--- src/rtl/counter_pkg.sv ---
// Shared constants and helpers for the counter family (direction encoding, clog2).
package counter_pkg;

  localparam logic CNT_DOWN = 1'b0;
  localparam logic CNT_UP   = 1'b1;

  // Ceiling log2; clog2(1) == 0, callers clamp register widths to at least 1 bit.
  function automatic int unsigned clog2(input int unsigned value);
    int unsigned result;
    int unsigned rem;
    result = 0;
    rem    = (value > 0) ? value - 1 : 0;
    while (rem > 0) begin
      result = result + 1;
      rem    = rem >> 1;
    end
    return result;
  endfunction

endpackage

--- src/rtl/counter_prescaler.sv ---
// Divides enabled cycles by PRESCALE: tick fires on the last phase of each period.
module counter_prescaler
  import counter_pkg::*;
#(
  parameter int PRESCALE = 1
) (
  input  logic clk,
  input  logic rst,
  input  logic en,
  input  logic restart,
  output logic tick
);

  localparam int PW = (PRESCALE > 1) ? int'(clog2(PRESCALE)) : 1;
  localparam logic [PW-1:0] LAST = PW'(PRESCALE - 1);

  logic [PW-1:0] phase;

  // PRESCALE==1 keeps phase pinned at 0, so tick degenerates to en.
  assign tick = en && (phase == LAST);

  // NOTE: reset is sampled inside the clocked block (synchronous) and all state uses <=.
  always_ff @(posedge clk) begin
    if (!rst) begin
      phase <= '0;
    end else if (restart) begin
      phase <= '0;
    end else if (en) begin
      phase <= (phase == LAST) ? '0 : phase + 1'b1;
    end
  end

endmodule

--- src/rtl/counter_updown_mod.sv ---
// Modulo-MODULUS up/down counter with prescaler, clear/load and terminal-count pulse.
// Optional saturation mode (ports sat/sat_hit) is built when COUNTER_SAT_EN is defined.
module counter_updown_mod
  import counter_pkg::*;
#(
  parameter int WIDTH    = 8,
  parameter int MODULUS  = 256,
  parameter int PRESCALE = 1
) (
  input  logic             clk,
  input  logic             rst,
  input  logic             en,
  input  logic             up_dn,
  input  logic             clr,
  input  logic             load,
  input  logic [WIDTH-1:0] load_val,
`ifdef COUNTER_SAT_EN
  input  logic             sat,
  output logic             sat_hit,
`endif
  output logic [WIDTH-1:0] count,
  output logic             tc
);

  if (MODULUS < 2 || MODULUS > (2 ** WIDTH)) begin : g_bad_modulus
    $error("counter_updown_mod: MODULUS must be in 2..2**WIDTH");
  end
  if (PRESCALE < 1) begin : g_bad_prescale
    $error("counter_updown_mod: PRESCALE must be >= 1");
  end

  localparam logic [WIDTH-1:0] MAX = WIDTH'(MODULUS - 1);

  logic             tick;
  logic             at_limit;
  logic             blocked;
  logic [WIDTH-1:0] stepped;

  counter_prescaler #(
    .PRESCALE (PRESCALE)
  ) u_prescaler (
    .clk     (clk),
    .rst     (rst),
    .en      (en),
    .restart (clr | load),
    .tick    (tick)
  );

  // Wrap is detected by explicit compare so non-power-of-two moduli work.
  assign at_limit = (up_dn == CNT_UP) ? (count == MAX) : (count == '0);
  assign stepped  = (up_dn == CNT_UP) ? (at_limit ? '0  : count + 1'b1)
                                      : (at_limit ? MAX : count - 1'b1);

`ifdef COUNTER_SAT_EN
  assign blocked = sat && at_limit;

  always_ff @(posedge clk) begin
    if (!rst) begin
      sat_hit <= 1'b0;
    end else if (clr || load) begin
      sat_hit <= 1'b0;
    end else if (tick && blocked) begin
      sat_hit <= 1'b1;
    end
  end
`else
  assign blocked = 1'b0;
`endif

  always_ff @(posedge clk) begin
    if (!rst) begin
      count <= '0;
      tc    <= 1'b0;
    end else if (clr) begin
      count <= '0;
      tc    <= 1'b0;
    end else if (load) begin
      count <= (load_val > MAX) ? MAX : load_val;
      tc    <= 1'b0;
    end else if (tick && !blocked) begin
      count <= stepped;
      tc    <= at_limit;
    end else begin
      tc    <= 1'b0;
    end
  end

endmodule

--- config.mk ---
export PLATFORM = asap7
export DESIGN_NAME = counter_updown_mod
export DESIGN_NICKNAME = d
export VERILOG_FILES = /design/src/rtl/counter_pkg.sv /design/src/rtl/counter_prescaler.sv /design/src/rtl/counter_updown_mod.sv
export SDC_FILE = /design/constraint.sdc
export NUM_CORES = 1
export LEC_CHECK = 0
export ABC_AREA = 1
export BUFFER_PORTS_ARGS = -buffer_cell BUFx2_ASAP7_75t_R
export CAP_MARGIN = 25
export CORE_UTILIZATION = 50
export CORNER = TC
export CTS_CLUSTER_DIAMETER = 40
export DETAILED_ROUTE_END_ITERATION = 8
export GPL_TIMING_DRIVEN = 1
export PLACE_DENSITY = 0.76
export SLEW_MARGIN = 20
export SYNTH_ARGS = -nofsm -noshare
export SYNTH_HDL_FRONTEND = slang
export SYNTH_HIERARCHICAL = 1
export SYNTH_MINIMUM_KEEP_SIZE = 0
export SYNTH_SLANG_ARGS = --single-unit
--- constraint.sdc ---
# times in ps, capacitances in fF
create_clock -name clk -period 370 [get_ports clk]
set_clock_uncertainty 10 [all_clocks]
set_input_delay 74 -clock clk [delete_from_list [all_inputs] [get_ports clk]]
set_output_delay 74 -clock clk [all_outputs]
set_load 0.5 [all_outputs]
### Yosys cells after proc, flatten, opt, wreduce, memory -nomap -nowiden

Cells that the tools add are included.

| word-level totals | value |
|---|---|
| bits in registers | 10 |

| cells by class | value |
|---|---|
| reductions and logical operators | 6 |
| muxes and demuxes | 7 |
| add/sub/neg operators | 3 |
| equality and inequality tests | 1 |
| bitwise operators | 4 |

Operators with widths:

| cell | count |
|---|---|
| 8-bit 2-to-1 mux | 5 |
| 8-bit by 1-bit adder with 8-bit output (second input constant) | 1 |
| 8-bit equality test (second input constant) | 1 |
| 8-bit logical NOT | 1 |
| 8-bit by 1-bit subtractor with 8-bit output (second input constant) | 1 |
| 2-bit OR reduction | 2 |
| 4-bit OR reduction | 1 |
| 1-bit NOT | 3 |
| 1-bit 2-to-1 mux | 2 |
| 2-bit nonzero test | 1 |
| 1-bit adder (second input constant) | 1 |
| 1-bit logical AND | 1 |
| 1-bit bitwise OR | 1 |

### Logic depth before layout (Yosys ltp)

Gate-level depths: netlist of the first run.

| depth | value |
|---|---|
| word-level depth | 6 |
| depth in mapped cells | 8 |
| depth with buffers taken out | 7 |

### Modules after synthesis

The synthesis of the first run kept the hierarchy.

By module, submodules not included:

| module | instances | cells an instance | area an instance (µm²) |
|---|---|---|---|
| counter_updown_mod | 1 | 114 | 13.574 |
| counter_prescaler | 1 | 1 | 0.073 |

### Worst setup path after synthesis of the first run

No wires, ideal clock.

| timing path | value |
|---|---|
| kind | flip-flop to flip-flop |
| start point | register count[0] |
| end point | register count[6] |
| path slack | 129.8 ps |
| stages on the path, launching flop included | 7 |
| arrival | 209.5 ps |
| period minus slack after synthesis | 240.2 ps |
| library setup time | 20.7 ps |
| data required time | 339.3 ps |
| path through | DFFHQNx1 > NOR2x2 > NAND2x2 > NOR2x1 > XOR2x2 > OAI21x1 > AOI21x1 |

| between the ends | value |
|---|---|
| cells in the longest elaborated chain, start to end | 6 |

RTL lines:

| what | line | text |
|---|---|---|
| from (decl) | counter_updown_mod.sv:21 | `output logic [WIDTH-1:0] count,` |
| from (signal assigned) | counter_updown_mod.sv:78 | `count <= (load_val > MAX) ? MAX : load_val;` |
| from (signal assigned) | counter_updown_mod.sv:81 | `count <= stepped;` |
| branches (longest 3 deep; another with 8-bit by 1-bit subtractor with 8-bit output) | - |  |
| 8-bit 2-to-1 mux (*) | counter_updown_mod.sv:51 | `assign stepped = (up_dn == CNT_UP) ? (at_limit ? '0 : count + 1'b1)` |
| 8-bit 2-to-1 mux (*) | counter_updown_mod.sv:80 | `end else if (tick && !blocked) begin` |
| 8-bit 2-to-1 mux (*) | counter_updown_mod.sv:77 | `end else if (load) begin` |

Mark *: on every way between the ends. The select of a mux whose other input is x is not followed.
A chain may end at the register's enable or synchronous reset.

### Worst setup path in the final report of the first run

| timing path | value |
|---|---|
| start point | register count[3] |
| end point | output port count[3] |

No word-level cell between the ends.

==> impl_metrics.json, run 1 <==
{
  "antenna_left": 0,
  "overflow": 0,
  "layout_common_cells": "BUFx2, AOI21x1, NAND2x1",
  "drc": 0,
  "vias_per_cell": 6.041,
  "worst_pin_slew_ps": 106.3,
  "post-route-min-period_ps": 271.6,
  "final-max-slew-violation-count": 0,
  "max_freq_ghz": 3.682,
  "cp.arrival_ps": 188,
  "routedWlPerCell_um": 1.441,
  "avgSynthCellArea_um2": 0.1189,
  "fin_util_pct": 63.68,
  "ir_drop_mv": 2.335,
  "die_w_um": 7.207,
  "final.setup.tns_ps": 0,
  "io_buffers": 22,
  "vias": 1027,
  "finalPower_uw": 80.71,
  "critPathLaunch": "count[3]",
  "dp_cells": 166,
  "cts_hold_repair.buffers": 0,
  "cts_tree": "built",
  "area_growth_pct": 17.10,
  "status": "completed",
  "grt_usage_pct": 6.164,
  "cts_resized": 0,
  "r2r_slack_ps": 113,
  "instances_no_fill": 170,
  "synthCells": 114,
  "cts_htree_levels": 1,
  "start_util_pct": 54.38,
  "endpoint_kind": "output pin",
  "finalHoldViolations": 0,
  "die_area_um2": 51.94,
  "num-nets-final": 149,
  "hold_start": "load_val[7]",
  "clk_pin_slew_worst_paths_ps": 19,
  "routabilityCongestion": 0.4862,
  "worst_ep_required_time_ps": 286,
  "timing.max_cap.violations": 0,
  "grt_first_pass_wirelength_um": 409,
  "r2r-start": "count[2]",
  "cp_max_fo": 7,
  "relSlewSlack_pct": 66.78,
  "coreArea_um2": 24.93,
  "drive_above_1_share_pct": 33.58,
  "ys_warn_count": 33,
  "hp-class": "in2reg",
  "n_antenna_cell": 0,
  "p_per_area_nw_per_um2": 5083,
  "period_share_pct": 73.40,
  "worstSetupPathType": "reg2out",
  "grt_pass1_vias": 1027,
  "wirelength_um": 245,
  "power_leakage_nw": 12.09,
  "register_area_um2": 2.624,
  "setup_viol": 0,
  "dr.pass1.iters": 2,
  "multiInputGateArea_um2": 9.404,
  "cts_sinks": 9,
  "place_hpwl_um": 202.6,
  "grt_setup_unrepaired": "false",
  "io_pins": 23,
  "synth_area_um2": 13.56,
  "postCtsSetupRepairBufs": 0,
  "grt_max_degree": 15,
  "drt-initial-drc-count": 15,
  "timing.critical_path.from_type": "register",
  "die_h_um": 7.207,
  "clkLatencyLatePin_ps": 38,
  "clockRootBuffer": "BUFx2",
  "layout_commonest_cell": "BUFx2",
  "cts_buffer_depth": 2,
  "nFillCells": 143,
  "core.rowCount": 18,
  "synth_nets": 128,
  "numCtsBuffers": 3
}
## worst paths after layout
kind              cells past startpoint       end
hold reg to reg                       3  count[6]
setup reg to reg                      6  count[6]
hold / removal                        3  count[7]
setup / recovery                      2  count[3]
## cell type report
class / count / area share [%]
inverters: 17 / 5.693
repair buffers: 22 / 10.10
flip-flops and latches: 9 / 16.53
clock buffers: 4 / 1.837
well taps: 36 / 6.612
multi-input cells: 82 / 59.23
## registers in the layout, indices dropped and copies added, names as in the netlist
signal,cells
tc,1
count,8
## through the flow
stage / setup slack [ps] / instance area (µm²) / hold slack (ps)
2_1_floorplan: 129.8 / 13.56 / 72.44
3_3_place_gp: 117.2 / 15.59 / 78.25
3_5_place_dp: 113.6 / 15.59 / 77.50
4_1_cts: 98.63 / 15.88 / 47.57
5_1_grt: 90.56 / 15.88 / 47.37
6_report: 98.41 / 15.88 / 47.95
## critical path, cell delays in order, from the launching register on
cell,delay [ps]
DFFHQNx1,87
INVx1,34
BUFx2,28
## per-layer routing
metal | vias up | global-route usage [%] | routed length (µm)
M1 | 419 | - | -
M4 | 14 | 2.541 | 24
M2 | 541 | 12.34 | 88
M6 | 0 | 0 | 0
M7 | - | 0 | 0
M3 | 53 | 12.55 | 121
M5 | 0 | 2.680 | 10
## report_power, final
part           internal (mW)  leakage, nW  total [mW]  switching [mW]
Combinational         0.0106         9.81      0.0267          0.0161
Sequential            0.0302         2.00      0.0330         0.00271
Clock                 0.0109        0.273      0.0210          0.0101
(Power assumes the default switching activity.)
==> run 2, diff against run 1 <==
==> constraint.sdc (replaced) <==
# times in ps, capacitances in fF
create_clock -name clk -period 250 [get_ports clk]
set_clock_uncertainty 10 [all_clocks]
set_input_delay 50 -clock clk [delete_from_list [all_inputs] [get_ports clk]]
set_output_delay 50 -clock clk [all_outputs]
set_load 0.5 [all_outputs]
==> run 2 against run 1 <==
- core utilization up 2.9 points
- final cell count up 4.7%
- power up 52%
- via count up 1.9%
- critical path depth up 1
- flip-flop and latch count unchanged
- critical endpoint is now count[4]
- largest cell class unchanged
- largest power group unchanged
==> impl_metrics.json, run 2 (synthesis results as in run 1) <==
{
  "max_freq_ghz": 4.148,
  "ir_drop_mv": 3.630,
  "drt-m2-wl_um": 86,
  "num-nets-final": 157,
  "timing.critical_path.from_type": "register",
  "routed-wl-m4_um": 29,
  "timing.max_cap.violations": 0,
  "grt_setup_unrepaired": "false",
  "regMostFlops": "count",
  "vias_per_cell": 5.876,
  "fin_area_um2": 16.59,
  "grt_max_degree": 15,
  "period_share_pct": 96.44,
  "worstHoldEndpoint": "count[3]",
  "start_util_pct": 54.38,
  "numCtsBuffers": 3,
  "r2r-end": "count[4]",
  "cts_sinks": 9,
  "routabilityCongestion": 0.4973,
  "io_buffers": 22,
  "area_growth_pct": 22.37,
  "dp_cells": 174,
  "fin_util_pct": 66.55,
  "die_w_um": 7.207,
  "cpPeakStageDelay_ps": 81,
  "crit_path_cell_trace": "INVx2 > BUFx3 > BUFx2",
  "routedWlPerCell_um": 1.388,
  "multiInputGateArea_um2": 9.404,
  "io_pins": 23,
  "worst_slack_ps": 8.902,
  "layout_commonest_cell": "BUFx2",
  "overflow": 0,
  "finalHoldViolations": 0,
  "postCtsSetupRepairBufs": 0,
  "register_area_um2": 2.639,
  "crit_slowest_cell": "DFFHQNx1",
  "r2r_slack_ps": 11,
  "final.setup.tns_ps": 0,
  "largest_register_ffs": 8,
  "worst_pin_slew_ps": 76.91,
  "cts_htree_levels": 1,
  "worstSetupPathType": "reg2out",
  "clk_pin_slew_worst_paths_ps": 20,
  "drc": 0,
  "drive_above_1_share_pct": 38.03,
  "hold_slack_ps": 20.85,
  "hp-class": "in2reg",
  "worst_ep_required_time_ps": 190,
  "nFillCells": 138,
  "core.rowCount": 18,
  "vias": 1046,
  "whs_path_depth": 3,
  "grt_first_pass_wirelength_um": 425,
  "status": "completed",
  "dr.pass1.iters": 3,
  "place_hpwl_um": 207.5,
  "cts_buffer_depth": 2,
  "n_antenna_cell": 0,
  "wl_m3_um": 119,
  "finalPower_uw": 122.8,
  "power_leakage_nw": 13.40,
  "coreArea_um2": 24.93,
  "wirelength_um": 247,
  "placement.cell_area_um2": 16.29,
  "rr_worst_depth": 8,
  "clkLatencyLatePin_ps": 40,
  "critical-path-top-delay-family": "flip-flops",
  "instances_no_fill": 178,
  "critPathBufInv": 3,
  "layout_common_cells": "BUFx2, AOI21x1, NAND2x1",
  "drt-initial-drc-count": 28,
  "die_area_um2": 51.94,
  "post-route-min-period_ps": 241.1,
  "final-max-slew-violation-count": 0,
  "r2r-start": "count[2]",
  "hold_start": "load_val[3]",
  "p_per_area_nw_per_um2": 7400,
  "cp.arrival_ps": 181,
  "die_h_um": 7.207,
  "endpoint_kind": "output pin",
  "grt_pass1_vias": 1053,
  "cp_max_fo": 7,
  "setup_viol": 0,
  "clockRootBuffer": "BUFx2",
  "relSlewSlack_pct": 75.96,
  "antenna_left": 0,
  "cts_tree": "built",
  "place_ws_ps": 7.013,
  "reg_top3": "count x8, tc x1",
  "grt_usage_pct": 6.491
}
run 2: cell types whose count changed in the layout (fill, tap and decap cells not counted):
cell      previous run  this run
BUFx3                0         8
DFFHQNx1             9         8
DFFHQNx2             0         1
run 2: worst min-delay path, stage by stage:
cell and delay (ps):
BUFx2 16, AOI22x1 11, AOI21x1 10
run 2: metal layers:
metal  up-vias  part of all wire (%)  global-route usage, %
M1         435                     -                      -
M2         541                    35                  13.87
M3          55                    48                  12.18
M4          15                    12                  2.787
M5           0                   4.9                  3.099
M6           0                     0                      0
M7           -                     0                      0
run 2: worst max path at each step:
stage | start | end | slack (ps) | cells past startpoint
2_1_floorplan | count[0] | count[6] | 10 | 6
6_report | count[4] | count[4] | 9 | 3
4_1_cts | count[3] | count[3] | 1 | 2
3_5_place_dp | count[2] | count[4] | 7 | 8
3_3_place_gp | count[2] | count[4] | 9 | 8
5_1_grt | count[4] | count[4] | 1 | 3
run 2: repair_timing:
item	in CTS	in global routing
setup endpoints to repair	0	1
hold buffers	0	0
gates resized for setup	0	1
run 2: area by class of cell:
cell class | instances | share of cell area (%)
Timing Repair Buffer | 30 | 13.88
Sequential cell | 9 | 15.91
Tap cell | 36 | 6.327
Inverter | 17 | 5.448
Clock buffer | 4 | 1.757
Multi-Input combinational cell | 82 | 56.68
run 2: power by group:
group | total, mW | switching, mW | internal (mW) | leakage [nW]
clock | 0.0322 | 0.0160 | 0.0162 | 0.273
combinational | 0.0426 | 0.0250 | 0.0175 | 11.1
sequential | 0.0480 | 0.00325 | 0.0448 | 2.05
total | 0.123 | 0.0443 | 0.0785 | 13.4
==> run 3, diff against run 2 <==
--- a/config.mk
+++ b/config.mk
@@ -8,12 +8,12 @@
 export ABC_AREA = 1
 export BUFFER_PORTS_ARGS = -buffer_cell BUFx2_ASAP7_75t_R
 export CAP_MARGIN = 25
-export CORE_UTILIZATION = 50
+export CORE_UTILIZATION = 49
 export CORNER = TC
 export CTS_CLUSTER_DIAMETER = 40
 export DETAILED_ROUTE_END_ITERATION = 8
 export GPL_TIMING_DRIVEN = 1
-export PLACE_DENSITY = 0.76
+export PLACE_DENSITY = 0.78
 export SLEW_MARGIN = 20
 export SYNTH_ARGS = -nofsm -noshare
 export SYNTH_HDL_FRONTEND = slang
==> constraint.sdc (replaced) <==
# times in ps, capacitances in fF
create_clock -name clk -period 200 [get_ports clk]
set_clock_uncertainty 10 [all_clocks]
set_input_delay 40 -clock clk [delete_from_list [all_inputs] [get_ports clk]]
set_output_delay 40 -clock clk [all_outputs]
set_load 0.5 [all_outputs]
==> run 3 against run 2 <==
- the flow now finishes with violations (setup timing)
- sequential power up 21%
- global-route usage up 2.1 points
- count of clock-buffer cells in the layout unchanged
- wire length up 45%
- first-iteration DRC count down 61%
- final area up 30%
- setup slack worse by 36 ps
- combinational power up 89%
- critical path type is now reg2reg
==> impl_metrics.json, run 3 (synthesis results as in run 1) <==
{
  "status": "finished with violations",
  "violations": "setup timing",
  "finalHoldViolations": 0,
  "drc": 0,
  "grt_pass1_vias": 1300,
  "antenna_left": 0,
  "grt_first_pass_wirelength_um": 565,
  "wirelength_um": 359,
  "vias": 1332,
  "reg_top3": "count x8, tc x1",
  "worst_slack_ps": -26.75,
  "timing.max_cap.violations": 0,
  "endpoint_kind": "register",
  "num-nets-final": 201,
  "r2r_slack_ps": -27,
  "crit_path_cell_trace": "BUFx6f > NOR2x2 > NAND2x2 > BUFx6f > NOR2x2 > NAND2x1 > AOI21x1 > OAI21x1 > AOI21x1",
  "hp-class": "in2reg",
  "multiInputGateArea_um2": 9.769,
  "regMostFlops": "count",
  "hold_start": "load_val[1]",
  "cts_sinks": 9,
  "die_area_um2": 52.71,
  "grt_setup_unrepaired": "true",
  "die_w_um": 7.260,
  "grt_max_degree": 11,
  "overflow": 0,
  "register_area_um2": 2.654,
  "core.rowCount": 19,
  "clk_pin_slew_worst_paths_ps": 20,
  "largest_register_ffs": 8,
  "layout_common_cells": "BUFx3, BUFx2, AOI21x1",
  "start_util_pct": 50.99,
  "dr.pass1.iters": 2,
  "whs_path_depth": 3,
  "routedWlPerCell_um": 1.603,
  "r2r-end": "count[7]",
  "cts_tree": "built",
  "nFillCells": 127,
  "worst_ep_required_time_ps": 219,
  "fin_area_um2": 21.61,
  "r2r-start": "count[0]",
  "cp.arrival_ps": 246,
  "crit_slowest_cell": "DFFHQNx2",
  "clockRootBuffer": "BUFx2",
  "numCtsBuffers": 3,
  "area_growth_pct": 59.36,
  "max_freq_ghz": 4.410,
  "critPathBufInv": 2,
  "relSlewSlack_pct": 84.25,
  "post-route-min-period_ps": 226.8,
  "worstHoldEndpoint": "count[1]",
  "drt-initial-drc-count": 11,
  "final.setup.tns_ps": -203.9,
  "critical-path-top-delay-family": "flip-flops",
  "cts_buffer_depth": 2,
  "place_hpwl_um": 253.9,
  "layout_commonest_cell": "BUFx3",
  "io_buffers": 22,
  "die_h_um": 7.260,
  "cpPeakStageDelay_ps": 65,
  "grt_usage_pct": 8.624,
  "instances_no_fill": 224,
  "timing.critical_path.from_type": "register",
  "coreArea_um2": 26.59,
  "rr_worst_depth": 9,
  "dp_cells": 197,
  "hold_slack_ps": 9.960,
  "setup_viol": 12,
  "vias_per_cell": 5.946,
  "clkLatencyLatePin_ps": 40,
  "final-max-slew-violation-count": 0,
  "cts_htree_levels": 1,
  "worst_pin_slew_ps": 50.40,
  "power_leakage_nw": 23.45,
  "p_per_area_nw_per_um2": 8297,
  "drive_above_1_share_pct": 56.99,
  "finalPower_uw": 179.3,
  "ir_drop_mv": 4.628,
  "worstSetupPathType": "reg2reg",
  "io_pins": 23,
  "placement.cell_area_um2": 18.39,
  "routabilityCongestion": 0.5048,
  "cp_max_fo": 6,
  "period_share_pct": 113.4,
  "n_antenna_cell": 0
}
run 3: cell count changes in the layout (fill, tap and decap cells not counted), sizes merged:
| cell | previous run | this run |
|---|---|---|
| BUF | 34 | 78 |
run 3: timing repair:
action / in CTS / in global routing
setup endpoints to repair: 17 / 14
gates cloned: 0 / 0
gates resized for setup: 17 / 5
pin swaps: 11 / 4
hold buffers: 0 / 0
setup buffers: 16 / 7
run 3: layout make-up:
class / count / share of cell area [%]
clock buffer: 4 / 1.350
multi-input combinational: 82 / 45.21
timing repair buffer: 74 / 31.44
tap: 38 / 5.128
inverter: 17 / 4.588
sequential: 9 / 12.28
run 3: metal layers:
| metal | GRT usage [%] | routed length, µm |
|---|---|---|
| M5 | 2.243 | 7 |
| M3 | 20.16 | 203 |
| M6 | 0 | 0 |
| M2 | 16.26 | 115 |
| M7 | 0 | 0 |
| M4 | 2.681 | 31 |
run 3: worst max path at each step:
stage                        start        to  slack, ps  depth (start not counted)
after CTS                 count[0]  count[3]        -24                          7
after global placement    count[2]  count[4]        -29                          8
after global routing      count[0]  count[4]        -34                          8
final                     count[0]  count[7]        -27                          9
after detailed placement  count[2]  count[4]        -32                          8
after floorplan           count[1]  count[6]        -33                          6
run 3: tightest hold or removal path, cell delays in order:
cell and delay (ps):
BUFx2 16, AOI22x1 11, AOI21x1 10
run 3: power breakdown:
group	switching (mW)	leakage, nW	internal, mW
Combinational	0.0407	21.1	0.0397
Sequential	0.00214	2.11	0.0560
Clock	0.0206	0.273	0.0202
run 3: through the flow:
step,util [%],setup WS [ps]
after floorplan,-,-32.79
after global placement,69.13,-29.43
after detailed placement,69.13,-32.16
after CTS,78.29,-23.85
after global routing,81.25,-34.36
final,81.25,-26.75
